**config.mk**
```make
export PLATFORM = asap7
export DESIGN_NAME = activation_stream_reader
export DESIGN_NICKNAME = d
export VERILOG_FILES = /design/src/rtl/activation_stream_reader.sv
export SDC_FILE = /design/constraint.sdc
export NUM_CORES = 1
export LEC_CHECK = 0
export ABC_AREA = 0
export BUFFER_PORTS_ARGS = -buffer_cell BUFx2_ASAP7_75t_R
export CAP_MARGIN = 5
export CORE_ASPECT_RATIO = 0.5
export CORE_MARGIN = 0.75
export CORE_UTILIZATION = 33
export CORNER = TC
export CTS_CLUSTER_DIAMETER = 30
export DETAILED_ROUTE_END_ITERATION = 10
export GPL_ROUTABILITY_DRIVEN = 0
export SETUP_SLACK_MARGIN = 10.0
export SLEW_MARGIN = 5
export SYNTH_ARGS = -nofsm -noshare
export SYNTH_HDL_FRONTEND = slang
export SYNTH_SLANG_ARGS = --single-unit
export TNS_END_PERCENT = 5
```
**constraint.sdc**
```tcl
# times in ps, capacitances in fF
create_clock -name clock -period 420 [get_ports clock]
set_input_delay 84 -clock clock [delete_from_list [all_inputs] [get_ports clock]]
set_output_delay 84 -clock clock [all_outputs]
set_load 0.5 [all_outputs]
```
**src/rtl/activation_stream_reader.sv**
```systemverilog
// Read-side DMA: streams a (base, length) window of the activation buffer out as valid/ready
// words through a credit-guarded skid FIFO. Define ACT_READER_STRIDE_EN to add cmd_stride.
module activation_stream_reader #(
   parameter int unsigned ADDR_WIDTH   = 13,
   parameter int unsigned DATA_WIDTH   = 64,
   parameter int unsigned READ_LATENCY = 2,
   parameter int unsigned FIFO_DEPTH   = 4
) (
   input  logic                  clock,
   input  logic                  reset,
   input  logic                  cmd_start,
   input  logic [ADDR_WIDTH-1:0] cmd_base,
   input  logic [ADDR_WIDTH:0]   cmd_length,
`ifdef ACT_READER_STRIDE_EN
   input  logic [ADDR_WIDTH-1:0] cmd_stride,
`endif
   output logic                  busy,
   output logic                  done,
   output logic                  buf_read_enable,
   output logic [ADDR_WIDTH-1:0] buf_read_addr,
   input  logic [DATA_WIDTH-1:0] buf_read_data,
   output logic                  out_valid,
   input  logic                  out_ready,
   output logic [DATA_WIDTH-1:0] out_data,
   output logic                  out_last
);

   localparam int unsigned PtrW = (FIFO_DEPTH > 1) ? $clog2(FIFO_DEPTH) : 1;
   localparam int unsigned CntW = $clog2(FIFO_DEPTH + 1);
   localparam int unsigned LenW = ADDR_WIDTH + 1;

   typedef enum logic [1:0] {StIdle, StIssue, StDrain, StDone} state_e;

   state_e state_q, state_d;

   logic [ADDR_WIDTH-1:0] addr_q, addr_d;
   logic [LenW-1:0]       issued_q, issued_d;
   logic [LenW-1:0]       len_q, len_d;
   logic [CntW-1:0]       outst_q, outst_d;
   logic [CntW-1:0]       count_q, count_d;
   logic [PtrW-1:0]       wr_ptr_q, rd_ptr_q;
   logic [READ_LATENCY-1:0] vld_q, lst_q;

   logic [DATA_WIDTH-1:0] fifo_data_q [FIFO_DEPTH];
   logic                  fifo_last_q [FIFO_DEPTH];

   logic                  accept, credit, issue, issue_last, push, pop, head_last;
   logic [ADDR_WIDTH-1:0] issue_addr, start_stride, run_stride;

   assign accept    = (state_q == StIdle) && cmd_start && !reset;
   assign credit    = outst_q < CntW'(FIFO_DEPTH);
   assign push      = vld_q[READ_LATENCY-1];
   assign out_valid = (count_q != '0);
   assign pop       = out_valid && out_ready;
   assign head_last = fifo_last_q[rd_ptr_q];
   assign out_data  = out_valid ? fifo_data_q[rd_ptr_q] : '0;
   assign out_last  = out_valid && head_last;

`ifdef ACT_READER_STRIDE_EN
   logic [ADDR_WIDTH-1:0] stride_q;

   always_ff @(posedge clock) begin
      if (reset) begin
         stride_q <= '0;
      end else if (accept) begin
         stride_q <= cmd_stride;
      end
   end

   assign start_stride = cmd_stride;
   assign run_stride   = stride_q;
`else
   assign start_stride = ADDR_WIDTH'(1);
   assign run_stride   = ADDR_WIDTH'(1);
`endif

   function automatic logic [PtrW-1:0] ptr_inc(input logic [PtrW-1:0] p);
      return (p == PtrW'(FIFO_DEPTH - 1)) ? '0 : p + PtrW'(1);
   endfunction

   // The first read goes out in the accepting cycle so data is streamable READ_LATENCY+1 later.
   always_comb begin
      issue      = 1'b0;
      issue_last = 1'b0;
      issue_addr = addr_q;
      addr_d     = addr_q;
      issued_d   = issued_q;
      len_d      = len_q;
      unique case (state_q)
         StIdle: begin
            if (accept && (cmd_length != '0)) begin
               issue      = 1'b1;
               issue_last = (cmd_length == LenW'(1));
               issue_addr = cmd_base;
               addr_d     = cmd_base + start_stride;
               issued_d   = LenW'(1);
               len_d      = cmd_length;
            end
         end
         StIssue: begin
            if (credit) begin
               issue      = 1'b1;
               issue_last = (issued_q + LenW'(1) == len_q);
               addr_d     = addr_q + run_stride;
               issued_d   = issued_q + LenW'(1);
            end
         end
         default: ;
      endcase
   end

   always_ff @(posedge clock) begin
      if (reset) begin
         state_q <= StIdle;
      end else begin
         state_q <= state_d;
      end
   end

   always_comb begin
      state_d = state_q;
      unique case (state_q)
         StIdle: begin
            if (accept) begin
               if (cmd_length == '0) begin
                  state_d = StDone;
               end else if (cmd_length == LenW'(1)) begin
                  state_d = StDrain;
               end else begin
                  state_d = StIssue;
               end
            end
         end
         StIssue: if (issue && issue_last) state_d = StDrain;
         StDrain: if (pop && head_last) state_d = StDone;
         StDone:  state_d = StIdle;
         default: state_d = StIdle;
      endcase
   end

   always_comb begin
      busy            = (state_q == StIssue) || (state_q == StDrain);
      done            = (state_q == StDone);
      buf_read_enable = issue;
      buf_read_addr   = issue_addr;
   end

   // Credit counts reads in flight plus FIFO occupancy; it drops only when a word leaves.
   always_comb begin
      outst_d = outst_q + CntW'(issue) - CntW'(pop);
      count_d = count_q + CntW'(push) - CntW'(pop);
   end

   always_ff @(posedge clock) begin
      if (reset) begin
         addr_q   <= '0;
         issued_q <= '0;
         len_q    <= '0;
         outst_q  <= '0;
         count_q  <= '0;
         wr_ptr_q <= '0;
         rd_ptr_q <= '0;
         vld_q    <= '0;
         lst_q    <= '0;
      end else begin
         addr_q   <= addr_d;
         issued_q <= issued_d;
         len_q    <= len_d;
         outst_q  <= outst_d;
         count_q  <= count_d;
         if (push) wr_ptr_q <= ptr_inc(wr_ptr_q);
         if (pop)  rd_ptr_q <= ptr_inc(rd_ptr_q);
         vld_q[0] <= issue;
         lst_q[0] <= issue && issue_last;
         for (int i = 1; i < int'(READ_LATENCY); i++) begin
            vld_q[i] <= vld_q[i-1];
            lst_q[i] <= lst_q[i-1];
         end
      end
   end

   always_ff @(posedge clock) begin
      if (push) begin
         fifo_data_q[wr_ptr_q] <= buf_read_data;
         fifo_last_q[wr_ptr_q] <= lst_q[READ_LATENCY-1];
      end
   end

endmodule

```
Word-level counts from Yosys, hierarchy flattened
Memories as Yosys holds them, arrays and structs flattened. A register that Yosys moved wholly into a read port is not among the register bits.
Index checks and enable logic that the tools add are counted.
- RAM bits: 260
- word-level logic and storage cells: 80
- output and inout bits: 82
- memories kept: 2
- memory bits (read-only): 0
- bits in registers: 57
- latch bits: 0
- multipliers: 0
- div/mod/pow operators: 0
- add/subtract/negate cells: 9
- bitwise logic cells: 0
- reduce and logical (&&, ||, !) cells: 17
- order comparisons: 1
- shift operators: 0
- mux-type cells: 29
- equality and inequality tests: 12
- memories (memory ; words ; width ; rd ports ; clocked after memory_dff ; wr ports ; line ; RTL):
    fifo_data_q ; 4 ; 64 ; 1 ; 1 ; 1 ; 44 ; logic [DATA_WIDTH-1:0] fifo_data_q [FIFO_DEPTH];
    fifo_last_q ; 4 ; 1 ; 1 ; 1 ; 1 ; 45 ; logic fifo_last_q [FIFO_DEPTH];
- operator list (operator ; number):
    $mux 64 ; 1
    $mux 13 ; 4
    $mux 14 ; 2
    $pmux 14 s2 ; 1
    $add 13x1->13 const B ; 2
    $pmux 13 s2 ; 1
    $mux 2 ; 11
    $add 14x1->14 const B ; 1
    $eq 14x1->1 const B ; 1
    $eq 14x14->1 ; 1
    $logic_not 14->1 ; 1
    $reduce_bool 14->1 ; 1
    $eq 2x2->1 const B ; 4
    $ne 2x2->1 const B ; 4
    $pmux 2 s4 ; 1
    $logic_and 1x1->1 ; 7
    $add 3x1->3 ; 2
    $mux 1 ; 6
    $reduce_and 3->1 ; 2
    $sub 3x1->3 ; 2
    $add 2x1->2 const B ; 2
    $pmux 1 s2 ; 2
    $lt 3x3->1 const B ; 1
    $reduce_bool 3->1 ; 1
    7 further kinds ; 7

Logic depth before layout (Yosys ltp)
Gate-level depths: netlist (run 1).
- word-level depth: 9
- gate-level depth with buffers: 12
- mapped depth without buffers: 10

Worst setup path after synthesis (run 1)
Ideal clock, no wire load.
- kind: in2reg
- from: input port cmd_length[12]
- to: register outst_q[2]
- data arrival time: 431.2 ps
- required time: 402.8 ps
- library setup time: 17.2 ps
- path buffers: 1
- stages on the path: 11
- path slack: -28.4 ps
- path through: OR4x1 > OR4x1 > OA31x2 > NOR2x1 > INVx1 > BUFx2 > AND2x2 > FAx1 > XNOR2x2 > XNOR2x2 > AND2x2
- word-level cells in the longest chain between the ends: 6
- ends and longest elaborated chain (what ; line ; RTL):
    start, declared ; 13 ; input logic [ADDR_WIDTH:0] cmd_length,
    $reduce_bool 14->1 ; 91 ; if (accept && (cmd_length != '0)) begin
    $logic_and 1x1->1 ; 91 ;
    $mux 1 ; 91 ;
    $pmux 1 s2 ; 89 ; unique case (state_q)
    named net buf_read_enable ; 19 ; output logic buf_read_enable,
    $add 3x1->3 ; 150 ; outst_d = outst_q + CntW'(issue) - CntW'(pop);
    $sub 3x1->3 ; 150 ;
    end signal, assigned ; 169 ; outst_q <= outst_d;
    end, declared ; 39 ; logic [CntW-1:0] outst_q, outst_d;
The timed path passes the listed nets, and every way through them passes these cells.
A chain may end at the register's enable or synchronous reset.

Worst setup path in the final report (run 1)
- from: register state_q[0]
- to: output port buf_read_addr[3]
- word-level cells in the longest chain between the ends: 6
- ends and longest elaborated chain (what ; line ; RTL):
    start, declared ; 34 ; state_e state_q, state_d;
    start signal, assigned ; 114 ; state_q <= StIdle;
    start signal, assigned ; 116 ; state_q <= state_d;
    $logic_not 2->1 (*) ; 50, 89 ;
    $logic_and 1x1->1 (2 in series) ; 50 ; assign accept = (state_q == StIdle) && cmd_start && !reset;
    $logic_and 1x1->1 ; 91 ;
    $mux 13 ; 91 ;
    $mux 13 (*) ; 89 ;
    end, declared ; 20 ; output logic [ADDR_WIDTH-1:0] buf_read_addr,
Mark *: on every way between the ends. The rest lies on a longest branch, timed or not.

==> results of run 1 <==
## flip-flops by register name, indices dropped and copies added, names as in the netlist, named ones only
| register | cells |
|---|---|
| count_q | 3 |
| lst_q | 2 |
| fifo_data_q | 256 |
| addr_q | 13 |
| outst_q | 3 |
| wr_ptr_q | 2 |
| state_q | 2 |
| fifo_last_q | 4 |
| issued_q | 14 |
| rd_ptr_q | 2 |
| vld_q | 2 |
| len_q | 14 |
## cell usage after synthesis (4+ instances only)
library cell / n / share of area, %
OR2x2: 8 / 0.31
INVx1: 174 / 3.4
XOR2x2: 5 / 0.36
AO221x1: 4 / 0.26
OA21x2: 103 / 4.7
NAND2x1: 147 / 5.7
OR4x1: 11 / 0.50
AO21x1: 300 / 12
AND4x1: 6 / 0.27
AOI21x1: 7 / 0.36
XNOR2x2: 21 / 1.5
BUFx2: 129 / 4.2
OA31x2: 4 / 0.39
OR3x1: 24 / 0.94
OA211x2: 134 / 7.0
AO32x1: 7 / 0.36
AND3x1: 26 / 1.0
OAI21x1: 25 / 1.3
DFFHQNx1: 319 / 42
NOR2x1: 285 / 11
AND2x2: 31 / 1.2
## per-layer routing
| layer | wire (µm) | global-route usage [%] |
|---|---|---|
| M2 | 1970 | 16.0 |
| M3 | 2030 | 13.6 |
| M4 | 187 | 1.15 |
| M5 | 270 | 2.34 |
| M6 | 0 | 0 |
| M7 | 0 | 0 |
## layout make-up
class | instances | area, µm² | share of cell area (%)
sequential | 319 | 93.1 | 37.3
clock buffer | 25 | 6.60 | 2.65
timing repair buffer | 239 | 21.7 | 8.70
clock inverter | 7 | 0.889 | 0.357
tap | 168 | 4.90 | 1.96
inverter | 175 | 7.79 | 3.12
multi-input combinational | 1169 | 115 | 45.9
## worst max-delay path, cell delays in order, from the launching register on
cell and delay, ps:
DFFHQNx1 60, BUFx6f 22, AND4x1 34, OA31x2 45, BUFx6f 27, AND2x2 22
AO21x1 15, BUFx2 18
## through the flow
step | TNS (ps) | utilization (%) | hold slack (ps)
after CTS | -33.5 | 37.1 | 10.0
final | -18.8 | 37.5 | 13.5
after floorplan | 0 | - | 48.9
after detailed placement | 0 | 35.5 | 49.6
after global routing | -321 | 37.5 | 9.68
after global placement | 0 | 35.5 | 49.4
## logic make-up after synthesis
| logic type | after synthesis | share of synthesized area [%] |
|---|---|---|
| and+or+nand+nor | 548 | 21.7 |
| AOI/OAI and AO/OA | 593 | 26.7 |
| DFF | 319 | 41.6 |
| buffers and inverters | 310 | 7.93 |
| adders and majority gates | 2 | 0.182 |
| xor gates and xnor gates | 26 | 1.86 |
## power breakdown
group          switching [mW]  internal, mW  leakage (nW)  total, mW
Sequential              0.129          1.16          71.6       1.29
Combinational           0.462         0.666           156       1.13
Clock                   0.328         0.339          11.1      0.667
## what timing repair did
| item | in CTS | in global routing |
|---|---|---|
| setup buffers | 10 | 6 |
| cloned | 1 | 4 |
| resized for setup | 61 | 32 |
| pin swaps | 40 | 7 |
| setup endpoints to repair | 76 | 79 |
## how the worst min path moves through the flow
stage | from | slack, ps | endpoint | cells after the start
after floorplan | lst_q[0]$_SDFF_PP0_ | 49 | lst_q[1]$_SDFF_PP0_ | 1
after global placement | vld_q[0]$_SDFF_PP0_ | 49 | vld_q[1]$_SDFF_PP0_ | 1
after detailed placement | vld_q[0]$_SDFF_PP0_ | 50 | vld_q[1]$_SDFF_PP0_ | 1
after CTS | cmd_length[3] | 10 | len_q[3]$_SDFFE_PP0P_ | 2
after global routing | buf_read_data[19] | 10 | fifo_data_q[3][19]$_DFFE_PP_ | 2
final | cmd_length[3] | 14 | len_q[3]$_SDFFE_PP0P_ | 2
==> key figures, run 1 <==
Synthesis
  • Synth Cell Area: between 200 and 250 µm²
  • Warnings, synthesis: 1
  • Post-synthesis async set-or-reset flop share: 0%
  • #FFs+latches synth: 319
  • Post-synthesis net count: approximately 1900
  • Synth Flop Type: DFFHQNx1
  • Syn_area_per_cell: approximately 0.12 µm²
  • Cells after Synth: 1798
  • Yosys cell types: 37
  • Seq/Total Area, Yosys: between 40% and 50%

STA
  • RSZ-0062 raised after global routing: yes
  • # setup viols final: 9
  • Final hold vios: 0
  • Rel. slew slack: 38.0%
  • Worst-Margin Slew: 198 ps
  • Post-route setup slack: -3.53 ps
  • FMAX: between 2 and 2.5 GHz
  • Final Cycle Share: 101%
  • Final min period: roughly 420 ps
  • Final Skew: approximately 9.0 ps
  • Final Max Tran Viols: 0

Worst setup path
  • FF-to-FF setup slack: roughly 24 ps
  • Setup crit start kind: flop
  • Crit Path Max Fanout: 8
  • Worst reg2reg endpoint: state_q[0]$_SDFFE_PP0P_
  • WP data required: between 300 and 400 ps
  • Worst Setup SP: state_q[0]$_SDFFE_PP0P_
  • Critical path type: flop to output port
  • Crit path to: buf_read_addr[3]
  • CP arrival: around 340 ps
  • Reg2reg path depth: 7
  • Reg-to-Reg Start: issued_q[2]$_SDFFE_PP0P_
  • CP endpoint kind: output port

Cells and area
  • FILL cells: 3313
  • Final cell count without fillers: ~2100
  • Commonest non-fill, non-tap cell in the layout: DFFHQNx1
  • Diode count: 0
  • Area growth, synth to finish: 11.5%
  • Layout cell share with drive strength beyond 1: 31.6%
  • Most frequent cells in the layout: 317 x DFFHQNx1, 300 x AO21x1, 283 x NOR2x1
  • Final instance area: 249 µm²
  • Final nets: ~2000

GRT
  • Vias in the first global route: approximately 14000
  • Pin count of the biggest net entering global routing: 73
  • Total GRT Usage: 6.80%
  • Grt ovf: 0
  • Global-route wire length before repair: about 6.8 mm

Clock tree
  • Number of clock sinks: roughly 320
  • Clock Latency Late Sink: roughly 90 ps
  • TritonCTS clock tree: done
  • H-tree depth: 1
  • Num CTS Buffers: 18
  • Hold-fix buffers, CTS: 0
  • Root buf cell: BUFx8
  • Max Root-Sink Buffers: 3
  • Reg clk slew, reported paths: 18 ps

Floorplanning
  • I/O Pins: about 180
  • Chip width: between 30 and 40 µm
  • Placement Rows: 67
  • Core area: 665 µm²
  • Initial Utilization: 33.6%
  • Die height: between 15 and 20 µm
  • Die Area: roughly 760 µm²

Route
  • Post-Route WL: 4.46 mm
  • # DRC: 0
  • Vias/cell: 7.09
  • DR pass1 iterations: 4
  • Post-route antenna net violation count: 0
  • Drt wl/cell: roughly 2.1 µm
  • Vias: 14912
  • DR iter-0 viols: 410

Placement
  • Cells after DPL: 2050
  • Dpl cell area: approximately 240 µm²
  • Buffers on Ports: ~180
  • DP Worst Slack: around 10 ps
  • HPWL after DPL: about 2.7 mm

Pwr
  • Max VDD drop: approximately 0.0037 V
  • Total power: 3.09 mW
  • PD cells: 12400 mW/mm²
  • Lkg Pwr: ~240 nW

Job
  • Max cap viols: 0

Hold path
  • Worst hold path type: primary input to flop

Outcome
  • Failing checks: setup timing
  • Status: finished with violations
No activity file was read; power rests on OpenSTA's default activity.
==> run 2: changes to the inputs <==
--- a/config.mk
+++ b/config.mk
@@ -5,7 +5,7 @@
 export SDC_FILE = /design/constraint.sdc
 export NUM_CORES = 1
 export LEC_CHECK = 0
-export ABC_AREA = 0
+export ABC_AREA = 1
 export BUFFER_PORTS_ARGS = -buffer_cell BUFx2_ASAP7_75t_R
 export CAP_MARGIN = 5
 export CORE_ASPECT_RATIO = 0.5
==> run 2 against run 1 <==
Compared with the run above: the run now ends clean; non-clock buffer count decreased by 13; die area decreased by 2.2%; worst setup slack improved by 8.8 ps; clock skew decreased by 2.2 ps; worst hold slack improved by 2.6 ps; critical path type unchanged.
==> key figures, run 2 <==
Synthesis
  • Post-synthesis net count: 1790
  • #FFs+latches synth: ~320
  • Synth area leader: DFFHQNx1
  • Count leader, synth: AO21x1
  • Post-synthesis async set-or-reset flop share: 0%
  • Seq/Total Area, Yosys: approximately 43%
  • Synth Cell Area: about 220 µm²
  • Yosys cell types: 35
  • Warnings, synthesis: 1
  • Synth area leaders: DFFHQNx1 43%, AO21x1 20%, NOR2x1 10%
  • Cells after Synth: around 1700
  • Synth Flop Type: DFFHQNx1
  • Synth top area share: ~43%
  • Synth top cells by count: 499 x AO21x1, 319 x DFFHQNx1, 256 x NOR2x1, 121 x BUFx2, 110 x NAND2x1
  • Syn_area_per_cell: between 0.1 and 0.15 µm²

Pwr
  • Lkg Pwr: roughly 230 nW
  • Total power: 3.28 mW
  • PD cells: approximately 13000 mW/mm²
  • Max VDD drop: a little under 0.004 V

Cells and area
  • Area growth, synth to finish: 12.0%
  • Most frequent cells in the layout: 499 x AO21x1, 315 x DFFHQNx1, 244 x NOR2x1
  • Diode count: 0
  • Final nets: ~1900
  • Layout cell share with drive strength beyond 1: between 20 and 25%
  • Largest Register: fifo_data_q
  • Final cell count without fillers: about 2000
  • Max reg flops: around 260
  • Regs by FF count: fifo_data_q (256), issued_q (14), len_q (14)
  • Commonest non-fill, non-tap cell in the layout: AO21x1

Floorplanning
  • Placement Rows: 67
  • Die Area: about 750 µm²
  • I/O Pins: between 150 and 200
  • Initial Utilization: between 30% and 40%
  • Die height: 19.7 µm
  • Core area: roughly 660 µm²
  • Chip width: roughly 38 µm

Placement
  • Cells after DPL: around 1900
  • Buffers on Ports: about 180
  • HPWL after DPL: 2.66 mm

GRT
  • Vias in the first global route: 14015
  • Pin count of the biggest net entering global routing: 71
  • Total GRT Usage: approximately 7.5%
  • Grt ovf: 0
  • Global-route wire length before repair: approximately 7.2 mm

Hold path
  • Worst hold path type: primary input to flop

Outcome
  • Status: finished, final reports clean

Route
  • Drt wl/cell: between 2 and 2.5 µm
  • M2 WL: roughly 2.1 mm
  • # DRC: 0
  • Wire length on M4: roughly 250 µm
  • Vias/cell: around 7.4
  • Detail Route M3 WL: between 2 and 2.5 mm
  • DR pass1 iterations: 4
  • DR iter-0 viols: 313
  • Vias: roughly 15000
  • Post-route antenna net violation count: 0
  • Post-Route WL: roughly 4.7 mm

Worst setup path
  • CP endpoint kind: output port
  • CP arrival: 331 ps
  • Cell at the slowest stage of the critical path: DFFHQNx3
  • Cell mode on critical path: AO21x1
  • Critical path type: flop to output port
  • Worst path max stage delay: roughly 89 ps
  • Buf/Inv on CP: 3
  • WP data required: about 340 ps
  • Crit Path Max Fanout: 24
  • Setup crit start kind: flop
  • Family with the most delay on the worst path: flip-flops
  • Critical path, cell by cell: INVx8, BUFx12f, AO21x1, AO21x1, AOI21x1, BUFx3

STA
  • Final Cycle Share: a little over nine tenths
  • Final min period: a little over 400 ps
  • RSZ-0062 raised after global routing: yes
  • Rel. slew slack: 15.8%
  • Final Skew: just under 7 ps
  • Worst-Margin Slew: around 270 ps
  • # setup viols final: 0
  • Final hold vios: 0
  • FMAX: roughly 2.4 GHz
  • Final Max Tran Viols: 0

Clock tree
  • Num CTS Buffers: 17
  • Hold-fix buffers, CTS: 0
  • Clock Latency Late Sink: 87 ps
  • TritonCTS clock tree: done
  • H-tree depth: 1
  • Number of clock sinks: 319
  • Reg clk slew, reported paths: between 20 and 25 ps
  • Max Root-Sink Buffers: 3
  • Root buf cell: BUFx8

Job
  • Max cap viols: 0
[run 2: changes by cell type in the layout (fill, tap and decap cells not counted), moves of 17 or more]
| cell | previous run | this run |
|---|---|---|
| AO21x1 | 300 | 499 |
| OA211x2 | 134 | 7 |
| INVx1 | 171 | 62 |
| AOI21x1 | 7 | 94 |
| BUFx2 | 160 | 118 |
| NOR2x1 | 283 | 244 |
| BUFx3 | 42 | 76 |
| OA21x2 | 103 | 73 |
| OR3x1 | 24 | 4 |
| NAND2x1 | 126 | 108 |
| NOR2x2 | 2 | 19 |
| XNOR2x2 | 21 | 4 |
[run 2: final cells by class]
class                   count  area (µm²)
inverters                  66        3.09
repair inverters            1      0.0875
clock inverters             3       0.321
multi-input cells        1184         114
fillers                  3164         413
flip-flops and latches    319        93.1
clock buffers              26        7.12
repair buffers            226        21.8
well taps                 168        4.90
[run 2: final timing paths]
kind	cells past startpoint	from	slack, ps	end
worst max-delay path	6	flop	5	out_data[24]
worst min-delay path	2	cmd_length[6]	16	len_q[6]$_SDFFE_PP0P_
worst max register to register	13	state_q[0]$_SDFFE_PP0P_	49	addr_q[12]$_SDFFE_PP0P_
worst min register to register	1	lst_q[0]$_SDFF_PP0_	49	lst_q[1]$_SDFF_PP0_
[run 2: logic make-up after synthesis]
family,synth area share [%]
AOI/OAI and AO/OA,30.3
buffers and inverters,5.56
and+or+nand+nor,19.4
adders and majority gates,0.187
xor gates and xnor gates,1.93
DFF,42.6
[run 2: per-stage QoR]
stage               setup WS [ps]  setup TNS (ps)  instance area [µm²]  hold WS (ps)  utilization [%]
floorplan                    57.3               0                  219          48.9                -
global placement             34.1               0                  231          49.4             35.2
detailed placement           29.9               0                  231          49.6             35.2
CTS                          1.81               0                  243          13.3             36.9
global route                -6.31            -128                  245          12.0             37.2
finish                       5.27               0                  245          16.2             37.2
[run 2: layer usage]
layer,track usage (%),share of wire [%],up-vias
M1,-,-,5925
M4,1.32,5.4,187
M3,14.7,45,563
M5,2.20,5.3,4
M2,18.4,44,8155
M6,0,0,0
M7,0,0,-
[run 2: power breakdown]
| group | switching [mW] | total [mW] | internal (mW) | leakage (nW) |
|---|---|---|---|---|
| registers | 0.126 | 1.33 | 1.21 | 71.3 |
| clock network | 0.318 | 0.680 | 0.363 | 11.5 |
| logic | 0.584 | 1.27 | 0.689 | 148 |
| total | 1.03 | 3.28 | 2.26 | 231 |
[run 2: timing repair]
action / 4_1_cts / 5_1_grt
pin swaps: 0 / 24
setup buffers: 12 / 0
endpoints found under the setup margin: 79 / 78
gates cloned: 9 / 0
endpoints found under the hold margin: 0 / 0
resized for setup: 26 / 80
==> run 3: changes to the inputs <==
--- a/config.mk
+++ b/config.mk
@@ -8,7 +8,6 @@
 export ABC_AREA = 1
 export BUFFER_PORTS_ARGS = -buffer_cell BUFx2_ASAP7_75t_R
 export CAP_MARGIN = 5
-export CORE_ASPECT_RATIO = 0.5
 export CORE_MARGIN = 0.75
 export CORE_UTILIZATION = 33
 export CORNER = TC
==> run 3 against run 2 <==
Compared with the run above: the run now ends with slew limit unresolved; final cell count rose by 4.6%; final area rose by 2.4%; clock skew rose by 1.6 ps; critical path type unchanged.
==> key figures, run 3 (synthesized netlist as in run 2, its figures left out) <==
Pwr
  • PD cells: ~14000 mW/mm²
  • Max VDD drop: about 0.0037 V
  • Total power: around 3.4 mW
  • Lkg Pwr: between 200 and 250 nW

Clock tree
  • TritonCTS clock tree: done
  • Clock Latency Late Sink: 91 ps
  • Reg clk slew, reported paths: slightly above 20 ps
  • H-tree depth: 1
  • Max Root-Sink Buffers: 3
  • Number of clock sinks: roughly 320
  • Root buf cell: BUFx8
  • Num CTS Buffers: 20

Placement
  • HPWL after DPL: between 2 and 3 mm
  • Cells after DPL: between 2000 and 2500
  • Buffers on Ports: ~180

Worst setup path
  • CP arrival: around 330 ps
  • Crit Path Max Fanout: 8
  • Setup crit start kind: flop
  • WP data required: between 300 and 400 ps
  • CP endpoint kind: output port
  • Reg-to-Reg Start: issued_q[0]$_SDFFE_PP0P_
  • Critical path type: flop to output port

STA
  • Final Skew: about 8.4 ps
  • Final Cycle Share: between 90 and 100%
  • Final min period: 412 ps
  • Worst-Margin Slew: ~370 ps
  • Final hold vios: 0
  • Rel. slew slack: -15.5%
  • Fin Hold WS: around 14 ps
  • RSZ-0062 raised after global routing: yes
  • # setup viols final: 0
  • Total negative slack: 0 ps
  • Final Max Tran Viols: 46
  • FMAX: around 2.4 GHz

Cells and area
  • Diode count: 0
  • Core Util, Final: about two fifths
  • Largest Register: fifo_data_q
  • Max reg flops: 256
  • Area growth, synth to finish: 14.7%
  • Final cell count without fillers: about 2100
  • Layout cell share with drive strength beyond 1: 23.5%
  • Final nets: just under 2000
  • Commonest non-fill, non-tap cell in the layout: AO21x1
  • Regs by FF count: fifo_data_q (256), issued_q (14), len_q (14)
  • Most frequent cells in the layout: 499 x AO21x1, 316 x DFFHQNx1, 251 x NOR2x1

Hold path
  • Worst hold path type: primary input to flop
  • Hold Startpoint: buf_read_data[48]

Route
  • Post-Route WL: about 5 mm
  • DR pass1 iterations: 4
  • Drt wl/cell: roughly 2.4 µm
  • Post-route antenna net violation count: 0
  • Vias: around 15000
  • # DRC: 0
  • Vias/cell: approximately 7.2
  • DR iter-0 viols: ~300

GRT
  • Global-route wire length before repair: 7.62 mm
  • Pin count of the biggest net entering global routing: between 90 and 100
  • Total GRT Usage: between 8 and 9%
  • Vias in the first global route: around 14000
  • Grt ovf: 0

Floorplanning
  • Chip width: about 27 µm
  • I/O Pins: roughly 180
  • Core area: approximately 660 µm²
  • Initial Utilization: between 30% and 40%
  • Die height: 27.2 µm
  • Placement Rows: 95
  • Die Area: ~740 µm²

Outcome
  • Status: finished with violations
  • Failing checks: slew limit

Job
  • Max cap viols: 0
run 3: path summary, 6_finish.rpt:
kind                                                      to  slack (ps)  cells past startpoint
worst min register to register           vld_q[1]$_SDFF_PP0_          43                      1
worst max-delay path                            out_data[35]           8                      8
worst max register to register       state_q[1]$_SDFFE_PP0P_          55                     11
worst min-delay path            fifo_data_q[1][48]$_DFFE_PP_          14                      2
run 3: timing repair:
item	CTS	global route
hold buffers	0	0
resized for setup	61	68
setup buffers	12	6
setup endpoints to repair	79	79
hold endpoints to repair	0	0
pin swaps	2	28
cloned	15	1
run 3: power breakdown:
| group | internal, mW | switching, mW | total [mW] |
|---|---|---|---|
| combinational | 0.725 | 0.606 | 1.33 |
| sequential | 1.21 | 0.123 | 1.33 |
| clock | 0.402 | 0.329 | 0.731 |
| total | 2.34 | 1.06 | 3.39 |
run 3: layout make-up:
cell class,instances,area [µm²]
fill,3035,409
multi-input combinational,1184,114
sequential,319,93.1
timing repair buffer,241,24.9
clock buffer,31,8.00
tap,238,6.94
inverter,66,3.16
clock inverter,4,0.539
timing repair inverter,1,0.0875
run 3: critical path, cell delays in order, from the launching register on:
cell and delay, ps:
DFFHQNx3 67, BUFx6f 26, INVx11 9, BUFx12f 24, BUFx12f 17, AO21x1 21
AO21x1 23, AOI21x1 17, BUFx3 25
run 3: metal layers:
metal	routed length [µm]	track usage, %
M3	2310	15.8
M6	0	0
M7	0	0
M5	142	1.59
M4	419	2.03
M2	2150	19.7
run 3: through the flow:
stage,cell area [µm²],setup slack [ps]
after CTS,248,3.39
after global placement,233,51.9
after detailed placement,233,48.5
after global routing,251,-5.55
after floorplan,219,57.3
final,251,8.25
